===== config.mk =====
export PLATFORM = asap7
export DESIGN_NAME = popcount8_enum
export DESIGN_NICKNAME = d
export VERILOG_FILES = /design/src/rtl/popcount8_enum.sv
export SDC_FILE = /design/constraint.sdc
export NUM_CORES = 1
export LEC_CHECK = 0
export ABC_CLOCK_PERIOD_IN_PS = 440
export CORE_MARGIN = 1
export CORE_UTILIZATION = 30
export CORNER = TC
export DETAILED_ROUTE_END_ITERATION = 10
export DONT_BUFFER_PORTS = 1
export HOLD_SLACK_MARGIN = 6.0
export PLACE_DENSITY = 0.55
export SKIP_CTS_REPAIR_TIMING = 1
export SLEW_MARGIN = 20
export SYNTH_ARGS = -nofsm -noshare
export SYNTH_HDL_FRONTEND = slang
export SYNTH_SLANG_ARGS = --single-unit
export TNS_END_PERCENT = 30

===== constraint.sdc =====
# times in ps, capacitances in fF
create_clock -name CLK -period 440 [get_ports CLK]
set_input_delay 88 -clock CLK [delete_from_list [all_inputs] [get_ports CLK]]
set_output_delay 88 -clock CLK [all_outputs]
set_load 0.5 [all_outputs]

===== src/rtl/popcount8_enum.sv =====
// Enumerates every N-bit word with popcount K, in ascending order, one word per O handshake.
// Latency: the first word is valid the cycle after a request is accepted; one word per cycle when O_ready stays high.
// Backpressure: O, O_last and IDX hold while O_ready is low; K_ready is low during a sequence and while RESET is high.
module popcount8_enum #(
    parameter  int N  = 8,
    localparam int KW = $clog2(N + 1)
) (
    input  logic          CLK,
    input  logic          RESET,
    input  logic          K_valid,
    input  logic [KW-1:0] K,
    output logic          K_ready,
    output logic [N-1:0]  O,
    output logic          O_valid,
    input  logic          O_ready,
    output logic          O_last,
    output logic [15:0]   IDX,
    output logic          ERR
);

    typedef enum logic {
        IDLE = 1'b0,
        RUN  = 1'b1
    } state_t;

    localparam logic [N:0] ONE = (N + 1)'(1);

    state_t        state_q, state_d;
    logic [N-1:0]  v_q, v_d;
    logic [KW-1:0] k_q, k_d;
    logic [15:0]   idx_q, idx_d;
    logic          err_q, err_d;

    logic [N-1:0]  last_w;
    logic [N-1:0]  init_w;
    logic [N-1:0]  v_next;
    logic [N:0]    g_v, g_t, g_t1, g_u, g_nxt;
    logic [4:0]    ctz;
    logic          is_last;

    // Reference words: the final (top-packed) word for the latched K, and the first word for an incoming K.
    always_comb begin
        last_w = '0;
        init_w = '0;
        for (int i = 0; i < N; i++) begin
            last_w[i] = (i >= N - int'(k_q));
            init_w[i] = (i < int'(K));
        end
    end

    // Next combination by Gosper's hack; one spare top bit absorbs the carry out of t+1.
    always_comb begin
        ctz = '0;
        for (int i = N - 1; i >= 0; i--) begin
            if (v_q[i]) begin
                ctz = 5'(i);
            end
        end
        g_v   = {1'b0, v_q};
        g_t   = g_v | (g_v - ONE);
        g_t1  = g_t + ONE;
        g_u   = (~g_t & g_t1) - ONE;
        g_nxt = g_t1 | (g_u >> (ctz + 5'd1));
        // The zero word (K==0) has no lowest set bit and is always the only word.
        if (v_q == '0) begin
            g_nxt = '0;
        end
        v_next = N'(g_nxt);
    end

    assign is_last = (v_q == last_w);

    // Next-state logic: request accept/reject in IDLE, word stepping on handshakes in RUN.
    always_comb begin
        state_d = state_q;
        v_d     = v_q;
        k_d     = k_q;
        idx_d   = idx_q;
        err_d   = 1'b0;
        case (state_q)
            IDLE: begin
                if (K_valid) begin
                    if (int'(K) > N) begin
                        err_d = 1'b1;
                    end else begin
                        state_d = RUN;
                        k_d     = K;
                        v_d     = init_w;
                        idx_d   = '0;
                    end
                end
            end
            RUN: begin
                if (O_ready) begin
                    if (is_last) begin
                        state_d = IDLE;
                    end else begin
                        v_d   = v_next;
                        idx_d = idx_q + 16'd1;
                    end
                end
            end
            default: state_d = IDLE;
        endcase
    end

    // State registers with synchronous reset; reset aborts any sequence in flight.
    always_ff @(posedge CLK) begin
        if (RESET) begin
            state_q <= IDLE;
            v_q     <= '0;
            k_q     <= '0;
            idx_q   <= '0;
            err_q   <= 1'b0;
        end else begin
            state_q <= state_d;
            v_q     <= v_d;
            k_q     <= k_d;
            idx_q   <= idx_d;
            err_q   <= err_d;
        end
    end

    assign K_ready = (state_q == IDLE) && !RESET;
    assign O_valid = (state_q == RUN);
    assign O       = (state_q == RUN) ? v_q : '0;
    assign O_last  = (state_q == RUN) && is_last;
    assign IDX     = idx_q;
    assign ERR     = err_q;

endmodule


==> metrics, run 1 <==
status=completed; CORE AREA=between 100 and 150 sq um; Vias/cell=just over 7; placed cell areas=~38 sq um; Initial Util=between 30 and 40%; final hold violation count=0; RSZ-0062 raised after global routing=false; routed len/inst=~2.2 um; clock transition at the registers of the reported paths=20 ps; leading area contributor after synthesis=DFFHQNx1; Setup Viol. Count Final=0; Ys Warns=1; CTS max path bufs=2; R2R setup slack=around 55 ps; Fmax achieved=2400 MHz; Post-synth top cells=INVx1 (37), DFFHQNx1 (30), AO21x1 (29), NOR2x1 (23), OA21x2 (23); critical path capture point type=output pin; fill cell count=between 500 and 600; top-count cell post-synth=INVx1; Die Span X=~13 um; Hold Path Class=in -> reg; Critical Path RT=roughly 350 ps; hpwl dp=about 650 um; fin crit period=about 420 ps; vias in the first global route=approximately 2600; Multi-input gate area=24.1 sq um; power per cell area=roughly 7200 nW/um^2; Vias=between 2000 and 3000; worst hold margin=~26 ps; I/O Pins=36; skew final=between 3 and 4 ps; count of pins over their slew limit=0; CP startpoint kind=flip-flop; routability cong.=~0.54; GRT overflow=0; Register Area=approximately 9 sq um; pin count of the biggest net entering global routing=18; final wirelength=between 800 and 900 um; gr usage total=just over 6%; Rows=40; Tcrit/Tclk final=94.6%; H-Tree Depth=2; Fin Setup TNS=0 ps; Mapped Nets=329; nets@finish=roughly 330; measured slew at the worst slew-check pin=between 100 and 150 ps; area growth from synthesis to layout=6.22%; later-pin clock latency in the skew report=54 ps; synthesized area per cell=~0.11 sq um; Synth top area share=between 20% and 30%; cell area after layout=38.8 sq um; PortBufs=0; CTS tree=built; cell count after synthesis=321; CTS sink cnt=30; Post-synth ARST share=0%; Antenna diodes=0; first drt pass iteration count=4; relative max-transition margin=60.4%; antenna-violating nets left=0; die height=roughly 13 um; Iter 0 DRT Violations=91; fraction of layout cells with a size suffix above 1=about a third; Max-Cap Viols=0; full die area=170 sq um; Mapped Area=between 30 and 40 sq um; Crit Path Category=reg -> out; count of cell types in the netlist=40; most used flip-flop cell after synthesis=DFFHQNx1; cts bufs inserted=5; WP data arrival=~330 ps; Area contributors post-synth=DFFHQNx1 (24%), AO21x1 (6.9%), OA21x2 (6.4%), OA211x2 (6.4%), NOR2x1 (5.5%); FF+latch count, synth=30; Root Buffer=BUFx4; total power=~0.28 mW; # DRC=0; P_leak=between 30 and 40 nW; first-pass GRT wire length=about 1.3 mm; maximum vdd drop=around 2.3 mV; sequential fraction of the synthesis area=23.9%; CP max FO=10
## logic make-up (layout without fill, tap and decap cells)
family | count (synthesis) | after routing | synth area share, %
XOR/XNOR | 5 | 5 | 2.27
AO/OA/AOI/OAI | 103 | 103 | 32.1
buffers and inverters | 57 | 58 | 10.2
flip-flops | 30 | 30 | 23.9
AND/OR/NAND/NOR | 126 | 126 | 31.5
## metal layers
metal	vias up	global-route usage [%]	routed length, um
M1	1127	-	-
M2	1584	15.5	352
M3	165	11.7	409
M4	19	1.64	83
M5	0	1.55	23
M6	0	0	0
M7	-	0	0
## worst max-delay path, stage by stage (launching register included)
cell      delay, ps
DFFHQNx1         85
AND4x2           48
XNOR2x2          35
OA21x2           17
OA211x2          45
AND2x2           41
## where the power goes
group	total (mW)	internal, mW	switching (mW)
Sequential	0.0931	0.0864	0.00676
Clock	0.0644	0.0363	0.0280
Combinational	0.121	0.0584	0.0622
Total	0.278	0.181	0.0970
## metrics by stage
stage | setup WS [ps] | util (%) | std cells
2_1_floorplan | 88.7 | - | 321
3_3_place_gp | 66.0 | 32.0 | 394
3_5_place_dp | 62.2 | 32.0 | 394
4_1_cts | 25.4 | 32.8 | 402
5_1_grt | 15.9 | 32.8 | 402
6_report | 23.9 | 32.8 | 402
## worst paths after layout
| kind | end | depth (start not counted) | startpoint |
|---|---|---|---|
| max | O_last | 5 | k_q[3] |
| min | O_valid | 1 | RESET |
| max reg2reg | v_q[7] | 7 | k_q[3] |
| min reg2reg | IDX[13] | 1 | IDX[13] |
## layout make-up
cell class	count	area share, %
Tap cell	80	6.01
Timing Repair Buffer	13	2.93
Multi-Input combinational cell	234	62.0
Inverter	37	4.17
Sequential cell	30	22.5
Clock buffer	8	2.33
## state kept, by name, indices dropped and copies added (netlist names)
name	cells
k_q	4
O_valid	1
IDX	16
v_q	8
ERR	1
## cells in the final DEF, fill, tap and decap left out, types with 2 or more instances in the layout
cell      instances
AND2x2           16
AND3x1           21
AND3x2            3
AND4x1            5
AO21x1           29
AO221x1           2
AO31x2            4
AO32x1            3
AOI21x1           6
BUFx3            13
BUFx4             5
DFFHQNx1         30
INVx1            37
NAND2x1          18
NOR2x1           23
OA211x2          20
OA21x2           23
OAI21x1           7
OAI22x1           2
OR2x2            11
OR3x1            16
OR4x1             5
OR5x1             5
XNOR2x2           2
(Power assumes the default switching activity.)
==> inputs of run 2 (changes only) <==
--- a/config.mk
+++ b/config.mk
@@ -12,6 +12,7 @@
 export DETAILED_ROUTE_END_ITERATION = 10
 export DONT_BUFFER_PORTS = 1
 export HOLD_SLACK_MARGIN = 6.0
+export MAX_ROUTING_LAYER = M5
 export PLACE_DENSITY = 0.55
 export SKIP_CTS_REPAIR_TIMING = 1
 export SLEW_MARGIN = 20
==> run 2 against run 1 <==
Compared with the run above:
- total power barely moved
- wire length fell by 0.23%
- register-to-register slack improved by 2 ps
- largest cell class unchanged
- flip-flop and latch count did not move
- count of clock-buffer cells in the layout did not move
- fmax rose by 0.35%
- clock skew fell by 0.61 ps
- critical path depth did not move
- utilization did not move
- largest power group unchanged
- clock power barely moved
- critical endpoint unchanged
==> metrics, run 2 (same netlist as run 1, synthesis figures left out) <==
Die Span X=13.0 um (unchanged); power per cell area=7160 nW/um^2 (about the same); Crit Path Category=reg -> out; Vias/cell=7.43 (+3.2%); filler-free cell count of the finished design=402 (unchanged); full die area=170 sq um (unchanged); clock transition at the registers of the reported paths=20 ps (about the same); first drt pass iteration count=4 (unchanged); Max-Cap Viols=0 (unchanged); die height=13.0 um (unchanged); nets@finish=329 (unchanged); # DRC=0 (unchanged); placed cells=394 (unchanged); hpwl dp=649 um (-0.61%); max FFs per register=16 (unchanged); placed cell areas=37.9 sq um (unchanged); I/O Pins=36 (unchanged); measured slew at the worst slew-check pin=123 ps (-3.75 ps); final wirelength=867 um (-0.23%); CP max FO=10 (unchanged); cell area after layout=38.8 sq um (unchanged); antenna-violating nets left=0 (unchanged); sw power=0.0971 mW (+0.11%); sw frac=34.9% (about the same); first-pass GRT wire length=1.33 mm (-1.1%); most common cell after layout, fill and taps aside=INVx1; WP data arrival=327 ps (about the same); Tcrit/Tclk final=94.3% (-0.33 points); WL M4=85 um (+2.4%); CORE AREA=118 sq um (unchanged); CTS max path bufs=2 (unchanged); Fmax achieved=2410 MHz (+0.35%); H-Tree Depth=2 (unchanged); WL M2=354 um (+0.57%); area growth from synthesis to layout=6.22% (unchanged); Antenna diodes=0 (unchanged); sequential power share=33.5% (about the same); skew final=2.67 ps (-0.605 ps); pin count of the biggest net entering global routing=18 (unchanged); routability cong.=0.580 (+6.9%); critical path capture point type=output pin; combinational power share=43.2% (-0.2 points); wire length on M3=394 um (-3.7%); Initial Util=30.9% (unchanged); CTS sink cnt=30 (unchanged); Setup Viol. Count Final=0 (unchanged); most frequent cells in the layout=INVx1 (37), DFFHQNx1 (30), AO21x1 (29), NOR2x1 (23), OA21x2 (23); routed len/inst=2.16 um (-0.23%); Vias=2987 (+3.2%); CP startpoint kind=flip-flop; design internal power=0.181 mW (about the same); Fin Setup TNS=0 ps (unchanged); utilization after layout=32.8% (unchanged); status=completed; Rows=40 (unchanged); fin crit period=415 ps (-1.44 ps); RSZ-0062 raised after global routing=false; cts bufs inserted=5 (unchanged); Hold Path Class=in -> reg; PortBufs=0 (unchanged); Root Buffer=BUFx4; final hold violation count=0 (unchanged); count of pins over their slew limit=0 (unchanged); P_leak=32.5 nW (unchanged); maximum vdd drop=2.13 mV (-6.9%); fraction of layout cells with a size suffix above 1=33.2% (unchanged); CTS tree=built; clock share of power=23.2% (about the same); Iter 0 DRT Violations=66 (-27%); worst hold margin=26.4 ps (+0.249 ps); relative max-transition margin=61.6% (+1.2 points); GRT overflow=0 (unchanged); Critical Path RT=352 ps (about the same); gr usage total=7.98% (+1.8 points); later-pin clock latency in the skew report=54 ps (about the same); vias in the first global route=2587 (+0.51%)
==> run 2: area by class of cell <==
class	count	area, sq um
timing repair buffer	13	1.14
clock buffer	8	0.904
multi-input combinational	234	24.1
tap	80	2.33
sequential	30	8.75
inverter	37	1.62
fill	577	79.6
==> run 2: critical path: stages, from the launching register on <==
cell and delay, ps:
DFFHQNx1 85, AND4x2 48, XNOR2x2 35, OA21x2 17
OA211x2 45, AND2x2 41
==> run 2: routing by layer <==
metal / share of wire (%) / track usage [%] / vias to the layer above
M1: - / - / 1126
M2: 41 / 15.0 / 1631
M3: 45 / 11.5 / 203
M4: 9.8 / 1.60 / 27
M5: 3.7 / 1.82 / 0
M6: 0 / - / 0
M7: 0 / - / -
==> run 2: final timing paths <==
check | from | to | slack (ps) | cells after the start
max reg2reg | k_q[3] | v_q[7] | 56 | 7
max | k_q[3] | O_last | 25 | 5
min reg2reg | IDX[13] | IDX[13] | 58 | 1
min | RESET | O_valid | 26 | 1
==> run 2: power groups by stage <==
| stage | clock (mW) | combinational, mW | sequential (mW) |
|---|---|---|---|
| floorplan | 0 | 0.113 | 0.0928 |
| global placement | 0 | 0.120 | 0.0962 |
| detailed placement | 0 | 0.120 | 0.0963 |
| CTS | 0.0652 | 0.120 | 0.0931 |
| global route | 0.0685 | 0.126 | 0.0934 |
| finish | 0.0647 | 0.120 | 0.0932 |
==> run 2: metrics by stage <==
| step | setup WS (ps) | total power, mW |
|---|---|---|
| after floorplan | 88.7 | 0.206 |
| after global placement | 65.9 | 0.216 |
| after detailed placement | 61.6 | 0.216 |
| after CTS | 25.5 | 0.278 |
| after global routing | 16.7 | 0.288 |
| final | 25.3 | 0.278 |
==> inputs of run 3 (changes only) <==
--- a/config.mk
+++ b/config.mk
@@ -5,8 +5,9 @@
 export SDC_FILE = /design/constraint.sdc
 export NUM_CORES = 1
 export LEC_CHECK = 0
+export ABC_AREA = 1
 export ABC_CLOCK_PERIOD_IN_PS = 440
-export CORE_MARGIN = 1
+export CORE_MARGIN = 2
 export CORE_UTILIZATION = 30
 export CORNER = TC
 export DETAILED_ROUTE_END_ITERATION = 10
==> run 3 against run 2 <==
Compared with the run above:
- total power up 2.0%
- final area up 3.1%
- die area rose by 37%
- highest routed layer unchanged
- critical path type unchanged
- critical path depth increased by 2
- flip-flop and latch count is the same
- first-iteration DRC count is 36% higher
- count of clock-buffer cells in the layout is the same
- largest cell class unchanged
- combinational power barely moved
- sequential share of layout area decreased by 0.68 points
==> metrics, run 3 <==
M3 Use GR=8.20% (-3.3 points); measured slew at the worst slew-check pin=98.3 ps (-24.6 ps); Crit path buffers/inverters=0 (unchanged); delay-heaviest family, CP=simple AND/OR/NAND/NOR gates; fin crit period=367 ps (-47.6 ps); # DRC=0 (unchanged); Fin Setup TNS=0 ps (unchanged); critical path capture point type=output pin; Multi-input gate area=25.3 sq um (+5.0%); r2r startpoint=v_q[0]; hold path depth=1 (unchanged); Register Area=8.75 sq um (unchanged); Hold Crit Endpoint=IDX[2]; placed cells=405 (+2.8%); Antenna diodes=0 (unchanged); setup ws final=72.9 ps (+47.6 ps); sequential fraction of the synthesis area=23.1% (-0.86 points); area growth from synthesis to layout=5.62%; WP data arrival=279 ps (-48 ps); pre-CTS WS=82.2 ps (+20.7 ps); Area contributors post-synth=DFFHQNx1 (23%), AOI21x1 (11%), NAND2x1 (8.8%), NOR2x1 (8.5%), INVx1 (6.0%); M4 GRT Util=2.27% (+0.68 points); Cell Chain, Critical Path=AND2x4 -> AO21x1 -> XOR2x1 -> NAND2x1 -> NOR2x1 -> NAND2x1 -> NOR2x1; first drt pass iteration count=2 (-2); top-count cell post-synth=INVx1; status=completed; layer with the highest usage=M2; Crit path largest cell delay=72 ps (-13 ps); power per cell area=7090 nW/um^2 (-1.1%); CTS sink cnt=30 (unchanged); die height=15.2 um (+17%); FF+latch count, synth=30 (unchanged); Critical R2R Capture=v_q[0]; leading area contributor after synthesis=DFFHQNx1; Vias=2596 (-13%); CP max stage cell=DFFHQNx1; fraction of layout cells with a size suffix above 1=20.2% (-13 points); final wirelength=762 um (-12%); routed len/inst=1.85 um (-14%); first-pass GRT wire length=1.22 mm (-8.0%); cell area after layout=40.0 sq um (+3.1%); CP max FO=6 (-4); M2 Use GR=8.43% (-6.6 points); most frequent cells in the layout=INVx1 (52), NAND2x1 (38), NOR2x1 (37), AOI21x1 (36), DFFHQNx1 (30); cell count after synthesis=335 (+4.4%); CP startpoint kind=flip-flop; gr usage total=5.36% (-2.6 points); I/O Pins=36 (unchanged); worst reg2reg path depth=10 (+3); Mapped Nets=343 (+4.3%); PortBufs=0 (unchanged); Ys Warns=1 (unchanged); CTS tree=built; Post-synth ARST share=0% (unchanged); fill cell count=611 (+5.9%); count of cell types in the netlist=35 (-13%); Setup Viol. Count Final=0 (unchanged); H-Tree Depth=2 (unchanged); Crit Path Category=reg -> out; Synth top area share=23.1% (-0.86 points); Mapped Area=37.9 sq um (+3.7%); antenna-violating nets left=0 (unchanged); Critical Path RT=352 ps (about the same); final hold violation count=0 (unchanged); utilization after layout=32.4% (-0.44 points); GRT overflow=0 (unchanged); Levels on crit path=7 (+2); Root Buffer=BUFx4; Max-Cap Viols=0 (unchanged); P_leak=30.4 nW (-6.3%); Fmax achieved=2720 MHz (+13%); relative max-transition margin=69.3% (+7.7 points); total power=0.284 mW (+2.0%); Rows=41 (+2.5%); Tcrit/Tclk final=83.4% (-11 points); vias in the first global route=2430 (-6.1%); Die Span X=15.2 um (+17%); Hold Crit Start=RESET; Hold Path Class=in -> reg; full die area=232 sq um (+37%); routability cong.=0.598 (+3.1%); hpwl dp=613 um (-5.5%); most common cell after layout, fill and taps aside=INVx1; maximum vdd drop=2.40 mV (+12%); pin count of the biggest net entering global routing=30 (+12); nets@finish=338 (+2.7%); most used flip-flop cell after synthesis=DFFHQNx1; placed cell areas=39.1 sq um (+3.2%); Post-synth top cells=INVx1 (52), NAND2x1 (38), NOR2x1 (37), AOI21x1 (36), DFFHQNx1 (30); cts bufs inserted=5 (unchanged); Vias/cell=6.29 (-15%); CORE AREA=124 sq um (+4.5%); later-pin clock latency in the skew report=55 ps (+2 ps); Initial Util=30.6% (-0.24 points); RSZ-0062 raised after global routing=false; skew final=3.07 ps (+0.407 ps); worst hold margin=22.8 ps (-3.58 ps); count of pins over their slew limit=0 (unchanged); filler-free cell count of the finished design=413 (+2.7%); max FFs per register=16 (unchanged); R2R setup slack=88 ps (+32 ps); Iter 0 DRT Violations=90 (+36%); synthesized area per cell=0.113 sq um (-0.62%); clock transition at the registers of the reported paths=21 ps (about the same); CTS max path bufs=2 (unchanged)
==> run 3: cell count changes after synthesis, sizes merged, moves of 12 or more <==
cell   delta
AND3     -16
OA211    -19
NAND2    +23
AOI21    +30
INV      +18
NOR2     +17
OAI21    +12
==> run 3: worst max path at each step <==
stage	slack (ps)	to	from
finish	73	O_last	k_q[3]
global route	57	O_last	k_q[3]
CTS	70	O_last	k_q[3]
detailed placement	82	v_q[0]	v_q[0]
global placement	86	v_q[0]	v_q[0]
floorplan	124	IDX[7]	k_q[3]
==> run 3: logic make-up (layout without fill, tap and decap cells) <==
kind of cell    after synthesis  count (layout)  synth area share, %
compound gates               98              98                 29.2
xor+xnor                     13              13                 5.58
buf+inv                      69              65                 10.2
flops                        30              30                 23.1
simple gates                125             125                 32.0
==> run 3: area by class of cell <==
class | instances | share of cell area, %
inverters | 55 | 6.15
well taps | 82 | 5.97
flip-flops and latches | 30 | 21.8
repair buffers | 2 | 0.583
clock buffers | 8 | 2.26
multi-input cells | 236 | 63.2
==> run 3: routing by layer <==
layer  routed length [um]  share of wire (%)
M3                    368                 48
M6                      0                  0
M7                      0                  0
M2                    290                 38
M5                     28                3.7
M4                     75                9.8
==> run 3: worst register-to-register path: stages, from the launching register on <==
cell      delay, ps
DFFHQNx1         88
NAND2x2          46
NOR2x1           34
INVx1            18
NOR2x1           18
AO21x1           41
NAND2x2          30
INVx1            19
AOI211x1         20
OAI21x1          14
AOI21x1          14
==> run 3: where the power goes <==
part | switching (mW) | internal (mW) | leakage [nW] | total [mW]
clock | 0.0291 | 0.0363 | 1.11 | 0.0654
sequential | 0.00999 | 0.0862 | 6.66 | 0.0962
combinational | 0.0752 | 0.0470 | 22.7 | 0.122
